==> src/rtl/div_issue_ctrl_if.sv <==
// Bundle of upstream operand, divider-side and downstream result signals for div_issue_ctrl.
// master = the issue controller, slave = whatever sits on the other side (upstream, divider, sink).
interface div_issue_ctrl_if #(
   parameter int WIDTH = 32
);
   // Handshakes: a transfer happens on a rising edge where valid && ready are both 1;
   // valid never waits on ready, and payload is held stable while valid && !ready.
   logic             in_valid;
   logic             in_ready;
   logic [WIDTH-1:0] in_dividend;
   logic [WIDTH-1:0] in_divisor;

   logic [WIDTH-1:0] div_dividend;
   logic [WIDTH-1:0] div_divisor;
   logic             div_start;
   logic [WIDTH-1:0] div_quotient;
   logic [WIDTH-1:0] div_remainder;
   logic             div_error;
   logic             div_done;

   logic             out_valid;
   logic             out_ready;
   logic [WIDTH-1:0] out_quotient;
   logic [WIDTH-1:0] out_remainder;
   logic             out_error;
   logic             out_timeout;

   modport master (
      input  in_valid, in_dividend, in_divisor,
      input  div_quotient, div_remainder, div_error, div_done,
      input  out_ready,
      output in_ready,
      output div_dividend, div_divisor, div_start,
      output out_valid, out_quotient, out_remainder, out_error, out_timeout
   );

   modport slave (
      output in_valid, in_dividend, in_divisor,
      output div_quotient, div_remainder, div_error, div_done,
      output out_ready,
      input  in_ready,
      input  div_dividend, div_divisor, div_start,
      input  out_valid, out_quotient, out_remainder, out_error, out_timeout
   );
endinterface

==> src/rtl/div_issue_ctrl.sv <==
// Queues operand pairs, issues them one at a time to a multi-cycle divider and returns
// the captured results in push order, with a watchdog that fails a job whose divider never answers.
module div_issue_ctrl #(
   parameter int WIDTH   = 32,
   parameter int DEPTH   = 4,
   parameter int TIMEOUT = 64
) (
   input  logic                         clk,
   input  logic                         reset,
   div_issue_ctrl_if.master             bus,
   output logic [$clog2(DEPTH+1)-1:0]   count,
   output logic [1:0]                   dbg_state
);
   localparam int CW = $clog2(DEPTH + 1);
   localparam int PW = $clog2(DEPTH);
   localparam int TW = $clog2(TIMEOUT + 1);
   localparam logic [CW-1:0] DEPTH_C = CW'(DEPTH);
   localparam logic [TW-1:0] WDOG_LAST = TW'(TIMEOUT - 1);

   typedef enum logic [1:0] {
      IDLE  = 2'd0,
      ISSUE = 2'd1,
      WAIT  = 2'd2,
      HOLD  = 2'd3
   } state_e;

   state_e           state_q, state_d;

   logic [WIDTH-1:0] fifo_dvd_q [DEPTH];
   logic [WIDTH-1:0] fifo_dvd_d [DEPTH];
   logic [WIDTH-1:0] fifo_dvs_q [DEPTH];
   logic [WIDTH-1:0] fifo_dvs_d [DEPTH];
   logic [PW-1:0]    wr_ptr_q, wr_ptr_d;
   logic [PW-1:0]    rd_ptr_q, rd_ptr_d;
   logic [CW-1:0]    count_q, count_d;

   logic [TW-1:0]    wdog_q, wdog_d;
   logic [WIDTH-1:0] div_dvd_q, div_dvd_d;
   logic [WIDTH-1:0] div_dvs_q, div_dvs_d;
   logic [WIDTH-1:0] out_quo_q, out_quo_d;
   logic [WIDTH-1:0] out_rem_q, out_rem_d;
   logic             out_valid_q, out_valid_d;
   logic             out_error_q, out_error_d;
   logic             out_timeout_q, out_timeout_d;

   logic             push;
   logic             pop;
   logic             in_ready;

   // Ready looks only at the registered count, so a pop in the same cycle never frees a full slot.
   assign in_ready = !reset && (count_q < DEPTH_C);
   assign push     = bus.in_valid && in_ready;

   always_comb begin
      fifo_dvd_d = fifo_dvd_q;
      fifo_dvs_d = fifo_dvs_q;
      wr_ptr_d   = wr_ptr_q;
      rd_ptr_d   = rd_ptr_q;
      count_d    = count_q;
      if (push) begin
         fifo_dvd_d[wr_ptr_q] = bus.in_dividend;
         fifo_dvs_d[wr_ptr_q] = bus.in_divisor;
         wr_ptr_d             = wr_ptr_q + PW'(1);
      end
      if (pop) begin
         rd_ptr_d = rd_ptr_q + PW'(1);
      end
      case ({push, pop})
         2'b10:   count_d = count_q + CW'(1);
         2'b01:   count_d = count_q - CW'(1);
         default: count_d = count_q;
      endcase
   end

   always_comb begin
      state_d       = state_q;
      wdog_d        = wdog_q;
      div_dvd_d     = div_dvd_q;
      div_dvs_d     = div_dvs_q;
      out_quo_d     = out_quo_q;
      out_rem_d     = out_rem_q;
      out_valid_d   = out_valid_q;
      out_error_d   = out_error_q;
      out_timeout_d = out_timeout_q;
      pop           = 1'b0;
      case (state_q)
         IDLE: begin
            if (count_q != '0) begin
               // Operands are latched here and stay put until the next job is issued.
               div_dvd_d = fifo_dvd_q[rd_ptr_q];
               div_dvs_d = fifo_dvs_q[rd_ptr_q];
               state_d   = ISSUE;
            end
         end
         ISSUE: begin
            pop     = 1'b1;
            wdog_d  = '0;
            state_d = WAIT;
         end
         WAIT: begin
            if (bus.div_done) begin
               out_quo_d     = bus.div_quotient;
               out_rem_d     = bus.div_remainder;
               out_error_d   = bus.div_error;
               out_timeout_d = 1'b0;
               out_valid_d   = 1'b1;
               state_d       = HOLD;
            end else if (wdog_q == WDOG_LAST) begin
               out_quo_d     = '0;
               out_rem_d     = '0;
               out_error_d   = 1'b1;
               out_timeout_d = 1'b1;
               out_valid_d   = 1'b1;
               state_d       = HOLD;
            end else begin
               wdog_d = wdog_q + TW'(1);
            end
         end
         HOLD: begin
            if (bus.out_ready) begin
               out_valid_d = 1'b0;
               state_d     = IDLE;
            end
         end
         default: state_d = IDLE;
      endcase
   end

   always_ff @(posedge clk or posedge reset) begin
      if (reset) begin
         state_q       <= IDLE;
         wr_ptr_q      <= '0;
         rd_ptr_q      <= '0;
         count_q       <= '0;
         wdog_q        <= '0;
         div_dvd_q     <= '0;
         div_dvs_q     <= '0;
         out_quo_q     <= '0;
         out_rem_q     <= '0;
         out_valid_q   <= 1'b0;
         out_error_q   <= 1'b0;
         out_timeout_q <= 1'b0;
         for (int i = 0; i < DEPTH; i++) begin
            fifo_dvd_q[i] <= '0;
            fifo_dvs_q[i] <= '0;
         end
      end else begin
         state_q       <= state_d;
         wr_ptr_q      <= wr_ptr_d;
         rd_ptr_q      <= rd_ptr_d;
         count_q       <= count_d;
         wdog_q        <= wdog_d;
         div_dvd_q     <= div_dvd_d;
         div_dvs_q     <= div_dvs_d;
         out_quo_q     <= out_quo_d;
         out_rem_q     <= out_rem_d;
         out_valid_q   <= out_valid_d;
         out_error_q   <= out_error_d;
         out_timeout_q <= out_timeout_d;
         fifo_dvd_q    <= fifo_dvd_d;
         fifo_dvs_q    <= fifo_dvs_d;
      end
   end

   assign bus.in_ready      = in_ready;
   assign bus.div_start     = (state_q == ISSUE);
   assign bus.div_dividend  = div_dvd_q;
   assign bus.div_divisor   = div_dvs_q;
   assign bus.out_valid     = out_valid_q;
   assign bus.out_quotient  = out_quo_q;
   assign bus.out_remainder = out_rem_q;
   assign bus.out_error     = out_error_q;
   assign bus.out_timeout   = out_timeout_q;
   assign count             = count_q;
   assign dbg_state         = state_q;
endmodule

==> src/flat_wrapper.sv <==
// flat-port wrapper written by rule: the top's interface ports become plain ports
module div_issue_ctrl_flat 
#(
   parameter int WIDTH   = 32,
   parameter int DEPTH   = 4,
   parameter int TIMEOUT = 64
)
  (clk, reset, count, dbg_state, bus_in_valid, bus_in_dividend, bus_in_divisor, bus_div_quotient, bus_div_remainder, bus_div_error, bus_div_done, bus_out_ready, bus_in_ready, bus_div_dividend, bus_div_divisor, bus_div_start, bus_out_valid, bus_out_quotient, bus_out_remainder, bus_out_error, bus_out_timeout);
  div_issue_ctrl_if #(.WIDTH(WIDTH)) bus_i ();
  input  logic clk;
  input  logic reset;
  output logic [$clog2(DEPTH+1)-1:0] count;
  output logic [1:0] dbg_state;
  input wire logic [$bits(bus_i.in_valid)-1:0] bus_in_valid;
  input wire logic [$bits(bus_i.in_dividend)-1:0] bus_in_dividend;
  input wire logic [$bits(bus_i.in_divisor)-1:0] bus_in_divisor;
  input wire logic [$bits(bus_i.div_quotient)-1:0] bus_div_quotient;
  input wire logic [$bits(bus_i.div_remainder)-1:0] bus_div_remainder;
  input wire logic [$bits(bus_i.div_error)-1:0] bus_div_error;
  input wire logic [$bits(bus_i.div_done)-1:0] bus_div_done;
  input wire logic [$bits(bus_i.out_ready)-1:0] bus_out_ready;
  output wire logic [$bits(bus_i.in_ready)-1:0] bus_in_ready;
  output wire logic [$bits(bus_i.div_dividend)-1:0] bus_div_dividend;
  output wire logic [$bits(bus_i.div_divisor)-1:0] bus_div_divisor;
  output wire logic [$bits(bus_i.div_start)-1:0] bus_div_start;
  output wire logic [$bits(bus_i.out_valid)-1:0] bus_out_valid;
  output wire logic [$bits(bus_i.out_quotient)-1:0] bus_out_quotient;
  output wire logic [$bits(bus_i.out_remainder)-1:0] bus_out_remainder;
  output wire logic [$bits(bus_i.out_error)-1:0] bus_out_error;
  output wire logic [$bits(bus_i.out_timeout)-1:0] bus_out_timeout;
  assign bus_i.in_valid = bus_in_valid;
  assign bus_i.in_dividend = bus_in_dividend;
  assign bus_i.in_divisor = bus_in_divisor;
  assign bus_i.div_quotient = bus_div_quotient;
  assign bus_i.div_remainder = bus_div_remainder;
  assign bus_i.div_error = bus_div_error;
  assign bus_i.div_done = bus_div_done;
  assign bus_i.out_ready = bus_out_ready;
  assign bus_in_ready = bus_i.in_ready;
  assign bus_div_dividend = bus_i.div_dividend;
  assign bus_div_divisor = bus_i.div_divisor;
  assign bus_div_start = bus_i.div_start;
  assign bus_out_valid = bus_i.out_valid;
  assign bus_out_quotient = bus_i.out_quotient;
  assign bus_out_remainder = bus_i.out_remainder;
  assign bus_out_error = bus_i.out_error;
  assign bus_out_timeout = bus_i.out_timeout;
  div_issue_ctrl #(.WIDTH(WIDTH), .DEPTH(DEPTH), .TIMEOUT(TIMEOUT)) u_core (.clk(clk), .reset(reset), .bus(bus_i), .count(count), .dbg_state(dbg_state));
endmodule
==> config.mk <==
export PLATFORM = ihp-sg13g2
export DESIGN_NAME = div_issue_ctrl_flat
export DESIGN_NICKNAME = d
export VERILOG_FILES = /design/src/rtl/div_issue_ctrl_if.sv /design/src/rtl/div_issue_ctrl.sv /design/src/flat_wrapper.sv
export SDC_FILE = /design/constraint.sdc
export NUM_CORES = 1
export LEC_CHECK = 0
export BUFFER_PORTS_ARGS = -buffer_cell sg13g2_buf_2
export CAP_MARGIN = 10
export CORE_MARGIN = 25
export CORE_UTILIZATION = 31
export DETAILED_ROUTE_END_ITERATION = 8
export GPL_TIMING_DRIVEN = 0
export HOLD_SLACK_MARGIN = 0.05
export SLEW_MARGIN = 20
export SYNTH_ARGS = -nofsm -noshare
export SYNTH_HDL_FRONTEND = slang
export SYNTH_SLANG_ARGS = --single-unit
export TNS_END_PERCENT = 30
==> constraint.sdc <==
create_clock -name clk -period 13.95 [get_ports clk]
set_input_delay 0 -clock clk [delete_from_list [all_inputs] [get_ports clk]]
set_output_delay 0 -clock clk [all_outputs]
set_load 0.01 [all_outputs]
# Word-level counts from Yosys, hierarchy flattened
# Cells that the tools add are included.
[classes]
add_sub_neg = 5
multipliers = 0
n_div = 0
magnitude_cmp = 4
n_eq_ne = 11
shifts = 0
n_mux = 29
n_bitwise = 2
n_reduce_logical = 15
[op_table]
columns = ["operator", "count"]
rows = [
  ["$bwmux W128", 2],
  ["$mux W32", 8],
  ["$bmux W32 S2", 2],
  ["$demux W32 S2", 1],
  ["$mux W7", 2],
  ["$pmux W7 S2", 1],
  ["$reduce_and A3 Y1", 3],
  ["$mux W2", 4],
  ["$pmux W2 S4", 1],
  ["$reduce_bool A2 Y1", 4],
  ["$add A7 B1 Y7 const B", 1],
  ["$eq A7 B6 Y1 const B", 1],
  ["$eq A2 B2 Y1 const B", 3],
  ["$ge A3 B3 Y1 const B", 2],
  ["$mux W1", 6],
  ["$ne A2 B2 Y1 const B", 3],
  ["$not A2 Y3", 2],
  ["$pmux W3 S2", 1],
  ["$add A2 B1 Y2 const B", 2],
  ["$eq A2 B1 Y1 const B", 2],
  ["$reduce_and A2 Y1", 2],
  ["$add A3 B1 Y3 const B", 1],
  ["$logic_and A1 B1 Y1", 3],
  ["$lt A3 B1 Y1 const B", 1],
  ["other kinds (8)", 8],
]
[word_totals]
reg_bits = 403
latchBits = 0
ramBits = 0
rom_bits = 0
inputBits = 134
output_inout_bits = 138
memories = 0

# Logic depth before layout (Yosys ltp)
# Gate-level depths: netlist (run 1).
[depth]
ltp_word = 6
depth_mapped = 8
ltp_nobuf = 5

# Worst setup path after synthesis (run 1)
# OpenSTA, ideal clock, no wires.
[synth_path]
path_type = "register to register"
start = "register u_core.count_q[2] (netlist: u_core.count[2])"
end = "register u_core.fifo_dvd_q[32] in the netlist's numbering"
setup_time_ns = 0.118
arrival_ns = 1.005
path_slack_ns = 12.827
path_stages_with_launch = 8
synth_period_minus_slack_ns = 1.123
cell_sequence = "dfrbpq_1 nor2_2 and2_2 buf_8 nand3b_1 buf_8 buf_16 mux2_1"
[synth_via]
elab_chain_cells = 3
[synth_lines]
columns = ["item", "line_no", "text"]
rows = [
  ["start, declared", "div_issue_ctrl.sv:35", "logic [CW-1:0] count_q, count_d;"],
  ["start signal, assigned", "div_issue_ctrl.sv:151", "count_q <= count_d;"],
  ["$lt A3 B3 Y1", "div_issue_ctrl.sv:51", "assign in_ready = !reset && (count_q < DEPTH_C);"],
  ["$logic_and A1 B1 Y1", "div_issue_ctrl.sv:51", ""],
  ["net bus_in_ready", "flat_wrapper.sv:22", "output wire logic [$bits(bus_i.in_ready)-1:0] bus_in_ready;"],
  ["$logic_and A1 B1 Y1", "div_issue_ctrl.sv:52", "assign push = bus.in_valid && in_ready;"],
  ["end signal, assigned", "div_issue_ctrl.sv:160", "fifo_dvd_q <= fifo_dvd_d;"],
  ["end, declared", "div_issue_ctrl.sv:29", "logic [WIDTH-1:0] fifo_dvd_q [DEPTH];"],
]
# The timed path passes the listed nets, and every way through them passes these cells.
# A chain may end at the register's enable or synchronous reset.

# Worst setup path after layout (run 1)
[layout_path]
start = "register u_core.count_q[2] (netlist: u_core.count[2])"
end = "register u_core.fifo_dvd_q[29] in the netlist's numbering"
[layout_via]
elab_chain_cells = 3
[layout_lines]
columns = ["item", "line_no"]
rows = [
  ["$lt A3 B3 Y1", "div_issue_ctrl.sv:51"],
  ["$logic_and A1 B1 Y1", "div_issue_ctrl.sv:51"],
  ["$logic_and A1 B1 Y1", "div_issue_ctrl.sv:52"],
]
# Every way passes these cells.

==> results of run 1 <==
## cells in the mapped netlist
cell type / n / area [µm²]
nand2b_1: 3 / 27.2
and2_2: 1 / 10.9
buf_1: 10 / 72.6
mux4_1: 64 / 2440
buf_2: 17 / 154
nor4_1: 2 / 21.8
buf_8: 15 / 354
or2_1: 2 / 18.1
xor2_1: 1 / 14.5
a221oi_1: 2 / 29.0
nor2b_1: 1 / 9.07
nor2b_2: 1 / 12.7
o21ai_1: 5 / 45.4
mux2_1: 321 / 5820
a21oi_1: 10 / 90.7
and3_1: 2 / 25.4
nor3_2: 1 / 16.3
nand3b_1: 4 / 50.8
buf_16: 18 / 816
and2_1: 66 / 599
dfrbpq_1: 403 / 19700
nand3_1: 3 / 27.2
nand2_1: 8 / 58.1
a22oi_1: 2 / 21.7
inv_1: 8 / 43.5
and4_1: 2 / 29.0
nand4_1: 2 / 21.8
nor2_2: 2 / 21.8
a21o_1: 64 / 813
xnor2_1: 7 / 102
nor3_1: 7 / 63.5
nor2_1: 4 / 29.0
buf_4: 14 / 203
## critical path, stage by stage (launching register included)
cell	delay (ns)
dfrbpq_1	0.22
nor2_2	0.09
and2_2	0.10
dlygate4sd3_1	0.40
buf_8	0.10
nand3_1	0.06
buf_8	0.10
buf_1	0.41
buf_16	0.19
buf_1	0.31
mux2_1	0.23
## logic make-up after synthesis
family                 count (synthesis)  synth area share (%)
AND/OR/NAND/NOR                      111                  3.27
AO/OA/AOI/OAI                         83                  3.14
XOR/XNOR                               8                 0.365
buffers and inverters                 82                  5.17
flip-flops                           403                  62.1
multiplexers                         385                  26.0
## power groups by stage
stage / clock network [W] / registers (W) / logic, W
2_1_floorplan: 0 / 0.00254 / 0.000790
3_3_place_gp: 0 / 0.00257 / 0.00115
3_5_place_dp: 0 / 0.00252 / 0.00121
4_1_cts: 0.00105 / 0.00251 / 0.00124
5_1_grt: 0.00109 / 0.00255 / 0.00131
6_report: 0.00105 / 0.00251 / 0.00121
## layout make-up
| cell class | count | area [µm²] |
|---|---|---|
| clock buffers | 66 | 2990 |
| flip-flops and latches | 403 | 19700 |
| multi-input cells | 587 | 10400 |
| fillers | 5824 | 61100 |
| inverters | 8 | 43.5 |
| plain buffers | 74 | 1600 |
| repair buffers | 542 | 5640 |
## metrics by stage
step	instance area [µm²]	hold slack [ns]	util, %
2_1_floorplan	31800	0.0360	-
3_3_place_gp	34300	0.185	33.7
3_5_place_dp	35300	0.184	34.7
4_1_cts	40400	0.219	39.8
5_1_grt	40400	0.241	39.8
6_report	40400	0.286	39.8
## flip-flops by register name (all words and copies together), names as in the netlist, 3 cells and up
signal and count:
u_core.fifo_dvd_q 128, u_core.fifo_dvs_q 128, u_core.bus.div_dividend 32, u_core.bus.div_divisor 32, u_core.bus.out_quotient 32, u_core.bus.out_remainder 32
u_core.wdog_q 7, u_core.count 3
## final timing paths
check | end | slack [ns]
setup / recovery | u_core.fifo_dvd_q[29]$_DFFE_PP0P_ | 11.59
max in group asynchronous | u_core.fifo_dvd_q[109]$_DFFE_PP0P_ | 12.19
hold / removal | u_core.bus.out_timeout$_DFFE_PP0P_ | 0.29
hold reg to reg | u_core.bus.out_timeout$_DFFE_PP0P_ | 0.29
min in group asynchronous | u_core.fifo_dvs_q[89]$_DFFE_PP0P_ | 0.66
setup reg to reg | u_core.fifo_dvd_q[29]$_DFFE_PP0P_ | 11.59
## timing repair
action	4_1_cts	5_1_grt
hold buffers	134	0
hold endpoints to repair	332	0
setup endpoints to repair	0	0
## metal layers
metal	wire length, µm	vias to the layer above
Metal4	658	0
Metal1	-	5510
Metal3	30700	98
Metal5	0	-
Metal2	39100	5201
==> flow_summary.toml, run 1 <==
[outcome]
outcome = "complete, no violations"

[sta]
drv_fanout = 0
layout_setup_ws_ns = 11.59
hold_viol = 0
slew_viol_final = 0
rsz0062_at_grt = "false"
fin_crit_ns = 2.36
min_period_over_period_pct = 16.9
finalSetupViolCount = 0
tightest_slew_ns = 0.558
relSlewSlack_pct = 77.8
final.setup.tns_ns = 0
clock.fmax_mhz = 423
skew_ns = 0.00722

[min_path]
min_from = "u_core.bus.out_timeout$_DFFE_PP0P_"
hold_depth = 2
hold_class = "reg -> reg"

[route]
wl_per_cell_um = 41.9
drc = 0
drt-initial-drc-count = 395
drt-total-wl_um = 70500
vias_per_cell = 6.43
drt_pre_antenna_iters = 4
vias = 10800
ant_nets = 0

[worst_setup_path]
critPathKind = "reg -> reg"
required_ns = 14.12
path_max_fanout = 8
worstPathArrival_ns = 2.54
worst_setup_path_end_kind = "flop"
crit_start = "u_core.count[2]$_DFFE_PP0P_"
worstRegToRegCells = 10
r2r_start = "u_core.count[2]$_DFFE_PP0P_"
cp-start-kind = "flop"

[floorplan]
floorplan.rows = 84
fp.dieArea_um2 = 137000
die_y_um = 370
core-area_um2 = 102000
num_tap_cells = 0
start_util_pct = 31.3
fp.dieW_um = 370
pin_count = 272

[cells_and_area]
diodes = 0
area_delta_synth_final_pct = 27.1
stdcell_count = 1680
mostFrequentLayoutCell = "dfrbpq_1"
mostFrequentLayoutCells = "dfrbpq_1 (403), mux2_1 (321), buf_2 (287)"
fin_nets = 1810
drive_above_1_share_pct = 24.1

[power_and_ir_drop]
seqPwrFrac_pct = 52.7
vdd_drop_max_uv = 1190
p_switching_w = 0.000997
swShare_pct = 20.9
p_per_area_nw_per_um2 = 118
p_leak_nw = 4190
p_clk_share_pct = 21.9
p_total_w = 0.00476
power_frac_comb_pct = 25.3
intPower_w = 0.00376

[global_route]
grt_pass1_wl_um = 102000
grt.overflow.total = 0
busiest_layer = "Metal2"
grt_pass1_vias = 12100
gr-usage-metal4_pct = 0.00614
grt_max_degree = 9
antenna_found_initial = 0
grtUsageTotal_pct = 6.58
grtUsagemetal3_pct = 10.5
grt_util_metal2_pct = 16.4

[place]
place.port_buffers = 270
hpwlAfterDp_um = 53800
gp_congestion = 0.528
pre_cts_ws_ns = 11.92
dp.cells = 1480

[clock_network]
numCtsBuffers = 60
clock_latency_ns = 0.29
cts_buffer_depth = 3
clkSlewWorstSetupHoldPaths_ns = 0.02
cts-resized-gates = 0
cts_tree = "built"
cts_setup_buffers = 0
cts_root_buf = "buf_16"
clock_sinks = 403
cts.htree.levels = 3

[synthesis]
synth-seq-area-share_pct = 62.1
synth_area_um2 = 31800
syn_avg_cell_area_um2 = 29.7
synth_seq_cells = 403
ys_warn_count = 1
synth_nets = 1206
synth_cell_type_count = 33
synthCells = 1072

[flow_run]
maxCapViolCount = 0
No activity file was read; power rests on OpenSTA's default activity.
==> run 2: changes to the inputs <==
ABC_AREA = 1   (was unset)
clock period = 2.05 ns   (was 13.95 ns; I/O delays follow)
==> run 2 against run 1 <==
Critical path type unchanged. Register-to-register slack got worse by 11 ns. Worst hold slack lost 0.20 ns. Critical path depth up 1. Largest power group unchanged.
==> flow_summary.toml, run 2 <==
[outcome]
outcome = "complete, no violations"

[worst_setup_path]
required_ns = 2.21
worst_setup_path_end_kind = "flop"
critPathKind = "reg -> reg"
path_max_fanout = 8
worstPathArrival_ns = 2.04
cp-start-kind = "flop"

[clock_network]
cts_root_buf = "buf_16"
cts_setup_buffers = 0
cts_tree = "built"
clock_sinks = 403
cts.htree.levels = 3
numCtsBuffers = 60
clkSlewWorstSetupHoldPaths_ns = 0.03
clock_latency_ns = 0.29
cts_buffer_depth = 3

[power_and_ir_drop]
p_total_w = 0.0327
intPower_w = 0.0240
power_frac_comb_pct = 26.3
p_leak_nw = 4190
p_per_area_nw_per_um2 = 790
swShare_pct = 26.8
p_clk_share_pct = 21.6
vdd_drop_max_uv = 9750
seqPwrFrac_pct = 52.1
p_switching_w = 0.00878

[route]
vias = 15600
top_layer = "Metal5"
drt-initial-drc-count = 809
wl_metal3_um = 41200
metal2_length_um = 44000
drc = 0
wl_metal4_um = 2460
drt_pre_antenna_iters = 5
vias_per_cell = 6.19
ant_nets = 0
drt-total-wl_um = 87700
wl_per_cell_um = 34.7

[synthesis]
synth_seq_cells = 403
synth_nets = 1988
synthMuxAreaShare_pct = 3.65
synth_area_um2 = 32400
yosys-top-cells-area = "dfrbpq_1 (61%), o21ai_1 (13%), nand2_1 (8.2%), mux2_1 (3.6%), inv_1 (2.5%)"
synth_compound_area_share_pct = 14.7
synth-seq-area-share_pct = 61.0
ys_warn_count = 1
synth_comb_area_leader = "compound AO/OA/AOI/OAI gates"
syn_avg_cell_area_um2 = 17.5
synthXorXnorAreaFrac_pct = 0.269
synth_cell_type_count = 23
synthCells = 1854
synth_top_area_share_pct = 61.0
synth_top_cell_by_area = "dfrbpq_1"
synth.most_common_cell = "o21ai_1"
yosys-top-cells-count = "o21ai_1 (455), dfrbpq_1 (403), nand2_1 (367)"
yosys_most_used_dff = "dfrbpq_1"
synth_simple_gate_area_share_pct = 13.8

[sta]
min_period_over_period_pct = 91.3
rsz0062_at_grt = "false"
drv_fanout = 0
slew_viol_final = 0
tightest_slew_ns = 0.399
skew_ns = 0.00948
holdWs_ns = 0.0902
hold_viol = 0
relSlewSlack_pct = 84.1
clock.fmax_mhz = 535
fin_crit_ns = 1.87
finalSetupViolCount = 0

[cells_and_area]
largestRegisters = "u_core.fifo_dvd_q: 128 flops, u_core.fifo_dvs_q: 128 flops"
mostFrequentLayoutCells = "o21ai_1 (455), dfrbpq_1 (403), nand2_1 (367)"
diodes = 0
mostFrequentLayoutCell = "o21ai_1"
regArea_um2 = 19700
area_delta_synth_final_pct = 28.1
multi_input_area_um2 = 10500
fin_nets = 2654
nFillCells = 6248
drive_above_1_share_pct = 18.0

[global_route]
antenna_found_initial = 0
grt_pass1_wl_um = 127000
grt.overflow.total = 0
grt_pass1_vias = 16400
grtUsageTotal_pct = 8.08
grt_max_degree = 9

[place]
place.port_buffers = 270
gp_congestion = 0.608
hpwlAfterDp_um = 66600

[floorplan]
num_tap_cells = 0
fp.dieArea_um2 = 139000
floorplan.rows = 85
die_y_um = 373
start_util_pct = 31.2
core-area_um2 = 104000
pin_count = 272
fp.dieW_um = 373

[min_path]
hold_class = "in -> reg"

[flow_run]
maxCapViolCount = 0
-- run 2: cell types whose count changed in the layout (fill, tap and decap cells not counted), sizes merged, moves of 4 or more --
cell    before  now
inv          8  148
nand2        8  409
mux2       321   65
nand3        3   77
a21oi       10   70
nand3b       4    0
nor2         6   74
buf        548  671
mux4        64    0
o21ai        5  455
and2        67    1
xnor2        7    3
a21o        64    0
-- run 2: worst paths after layout --
check,startpoint,endpoint,slack [ns],cells after the start
max,u_core.count[2]$_DFFE_PP0P_,u_core.fifo_dvs_q[124]$_DFFE_PP0P_,0.18,11
min,bus_div_done,u_core.bus.out_quotient[1]$_DFFE_PP0P_,0.09,4
max reg2reg,u_core.count[2]$_DFFE_PP0P_,u_core.fifo_dvs_q[124]$_DFFE_PP0P_,0.18,11
min reg2reg,u_core.rd_ptr_q[1]$_DFFE_PP0P_,u_core.rd_ptr_q[1]$_DFFE_PP0P_,0.28,1
max in group asynchronous,reset,u_core.bus.out_quotient[18]$_DFFE_PP0P_,0.59,8
min in group asynchronous,reset,u_core.fifo_dvd_q[92]$_DFFE_PP0P_,0.31,4
-- run 2: timing repair --
| item | CTS | global route |
|---|---|---|
| pin swaps | 0 | 0 |
| hold buffers | 135 | 0 |
| endpoints found under the setup margin | 48 | 10 |
| resized for setup | 1 | 1 |
| hold endpoints to repair | 325 | 0 |
-- run 2: final cells by class --
class | count | share of cell area (%)
Sequential cell | 403 | 47.6
Multi-Input combinational cell | 1167 | 25.3
Timing Repair Buffer | 604 | 14.7
Clock buffer | 66 | 7.22
Buffer | 136 | 3.14
Inverter | 148 | 1.96
-- run 2: cell families after synthesis --
family | after synthesis
compound gates | 525
mux | 65
buf+inv | 284
simple gates | 571
flops | 403
xor+xnor | 6
-- run 2: critical path, cell delays in order (launching register included) --
cell	delay, ns
dfrbpq_1	0.23
nor2_1	0.12
nand2_1	0.20
inv_2	0.17
nand3_1	0.11
buf_1	0.10
buf_4	0.10
buf_1	0.22
buf_2	0.15
buf_1	0.20
nand2_1	0.09
o21ai_1	0.06
-- run 2: power by group through the flow --
stage                     logic (W)  registers (W)  clock network [W]
final                       0.00861         0.0170            0.00709
after global routing        0.00957         0.0173            0.00741
after CTS                   0.00861         0.0170            0.00714
after detailed placement    0.00836         0.0171                  0
after global placement      0.00771         0.0171                  0
after floorplan             0.00473         0.0170                  0
-- run 2: through the flow --
| stage | cells | TNS, ns | cell area [µm²] | worst slack [ns] | util [%] |
|---|---|---|---|---|---|
| 3_3_place_gp | 2124 | -277.58 | 34800 | -0.973 | 33.6 |
| 5_1_grt | 2524 | 0 | 41500 | 0.0403 | 40.0 |
| 4_1_cts | 2524 | 0 | 41500 | 0.0827 | 40.0 |
| 6_report | 2524 | 0 | 41500 | 0.179 | 40.0 |
| 3_5_place_dp | 2323 | -2.68 | 36300 | -0.107 | 35.0 |
| 2_1_floorplan | 1854 | 0 | 32400 | 0.102 | - |
-- run 2: routing by layer --
metal,GRT usage [%],vias up
Metal1,-,7769
Metal2,19.0,7460
Metal3,13.7,396
Metal4,0.0732,4
Metal5,0,-
==> run 3: changes to the inputs <==
CORE_UTILIZATION = 35   (was 31)
REMOVE_ABC_BUFFERS = 1   (was unset)
clock period = 2.2 ns   (was 2.05 ns; I/O delays follow)
==> run 3 against run 2 <==
Worst setup slack gained 0.039 ns. Cell area is 2.0% lower. Die area is 9.9% lower. Critical path depth up 1. Critical endpoint is now u_core.bus.div_dividend[4]$_DFFE_PP0P_. Total power down 8.0%. Highest routed layer unchanged.
==> flow_summary.toml, run 3 (synthesis gave the netlist of run 2 again) <==
[floorplan]
floorplan.rows = 80
die_y_um = 354
num_tap_cells = 0
fp.dieW_um = 354
core-area_um2 = 91700
fp.dieArea_um2 = 125000
pin_count = 272
start_util_pct = 35.3

[route]
drc = 0
vias = 15400
drt-total-wl_um = 84300
wl_per_cell_um = 34.3
drt_pre_antenna_iters = 5
ant_nets = 0
drt-initial-drc-count = 801
vias_per_cell = 6.27

[clock_network]
cts_root_buf = "buf_16"
numCtsBuffers = 60
clkSlewWorstSetupHoldPaths_ns = 0.02
cts_tree = "built"
cts.htree.levels = 3
clock_latency_ns = 0.29
cts_buffer_depth = 3
clock_sinks = 403

[worst_setup_path]
cp-start-kind = "flop"
critPathTopFamily = "buffers and inverters"
critPathKind = "reg -> reg"
crit_buf_inv = 8
worstPathCellList = "buf_4 -> buf_2 -> inv_1 -> buf_1 -> buf_1 -> buf_2 -> buf_1 -> buf_2 -> a21oi_1 -> o21ai_1 -> o21ai_1 -> mux2_1"
worst_setup_path_end_kind = "flop"
worst_path_max_delay_cell = "dfrbpq_2"
worstPathArrival_ns = 2.15
path_max_fanout = 8
required_ns = 2.37
max_stage_delay_ns = 0.24

[sta]
finalSetupViolCount = 0
holdWs_ns = 0.125
rsz0062_at_grt = "false"
drv_fanout = 0
slew_viol_final = 0
fin_crit_ns = 1.98
tightest_slew_ns = 0.416
clock.fmax_mhz = 505
skew_ns = 0.00768
relSlewSlack_pct = 83.4
hold_viol = 0
min_period_over_period_pct = 90.1

[cells_and_area]
mostFrequentLayoutCells = "o21ai_1 (455), dfrbpq_1 (402), nand2_1 (367)"
area_delta_synth_final_pct = 25.6
regArea_um2 = 19700
mostFrequentLayoutCell = "o21ai_1"
nFillCells = 5275
fin_nets = 2588
fin_area_um2 = 40600
diodes = 0
multi_input_area_um2 = 10500
stdcell_count = 2458
largestRegisters = "u_core.fifo_dvd_q: 128 flops, u_core.fifo_dvs_q: 128 flops"
drive_above_1_share_pct = 15.8

[place]
dp.cells = 2261
hpwlAfterDp_um = 61100
gp_congestion = 0.616
place.port_buffers = 271
placed_area_um2 = 35500

[global_route]
grt.overflow.total = 0
grt_max_degree = 9
grt_pass1_vias = 16100
grt_pass1_wl_um = 123000
grtUsageTotal_pct = 8.51
antenna_found_initial = 0

[power_and_ir_drop]
p_per_area_nw_per_um2 = 741
p_leak_nw = 3510
vdd_drop_max_uv = 13400
p_total_w = 0.0301

[min_path]
hold_class = "in -> reg"

[flow_run]
maxCapViolCount = 0

[outcome]
outcome = "complete, no violations"
## run 3: cell types whose count changed in the layout (fill, tap and decap cells not counted), moves of 3 or more
cell,before,now
buf_4,15,1
dlygate4sd3_1,135,132
buf_16,69,66
buf_2,325,275
buf_1,262,266
## run 3: stage by stage
step	worst slack, ns	utilization, %	TNS [ns]
4_1_cts	0.0119	44.3	0
3_5_place_dp	-0.319	38.7	-3.85
2_1_floorplan	-4.79	-	-2371.37
5_1_grt	0.00499	44.3	0
3_3_place_gp	-7.46	36.5	-4217.97
6_report	0.218	44.3	0
## run 3: path summary, 6_finish.rpt
path	endpoint	slack (ns)	start	cells past startpoint
min in group asynchronous	u_core.fifo_dvd_q[84]$_DFFE_PP0P_	0.46	reset	4
max in group asynchronous	u_core.bus.out_quotient[28]$_DFFE_PP0P_	0.86	reset	7
worst max register to register	u_core.bus.div_dividend[4]$_DFFE_PP0P_	0.22	u_core.rd_ptr_q[0]$_DFFE_PP0P_	12
worst min-delay path	u_core.wr_ptr_q[1]$_DFFE_PP0P_	0.13	reset	6
worst min register to register	u_core.rd_ptr_q[1]$_DFFE_PP0P_	0.28	u_core.rd_ptr_q[1]$_DFFE_PP0P_	1
worst max-delay path	u_core.bus.div_dividend[4]$_DFFE_PP0P_	0.22	u_core.rd_ptr_q[0]$_DFFE_PP0P_	12
## run 3: where the power goes
group | switching [W] | internal [W]
Combinational | 0.00453 | 0.00308
Sequential | 0.00123 | 0.0147
Clock | 0.00224 | 0.00436
## run 3: per-layer routing
layer	routed length [µm]	track usage (%)	part of all wire, %	vias up
Metal5	31	0	0.037	-
Metal4	2880	0.466	3.4	7
Metal3	42700	15.5	51	421
Metal2	38700	18.3	46	7345
Metal1	-	-	-	7639
## run 3: tightest hold or removal path: stages
cell and delay [ns]:
buf_2 0.07, nor2_1 0.04, nand2_1 0.08, inv_2 0.08
a21oi_1 0.07, nor2b_1 0.03
## run 3: timing repair
action	CTS	global route
setup buffers	0	0
resized for setup	5	2
cloned	0	0
endpoints found under the setup margin	28	12
pin swaps	0	0
endpoints found under the hold margin	326	0
hold buffers	132	0
## run 3: layout make-up
type / count / share of cell area, %
Inverter: 148 / 1.99
Clock buffer: 66 / 7.37
Timing Repair Buffer: 674 / 16.2
Sequential cell: 403 / 48.6
Multi-Input combinational cell: 1167 / 25.8
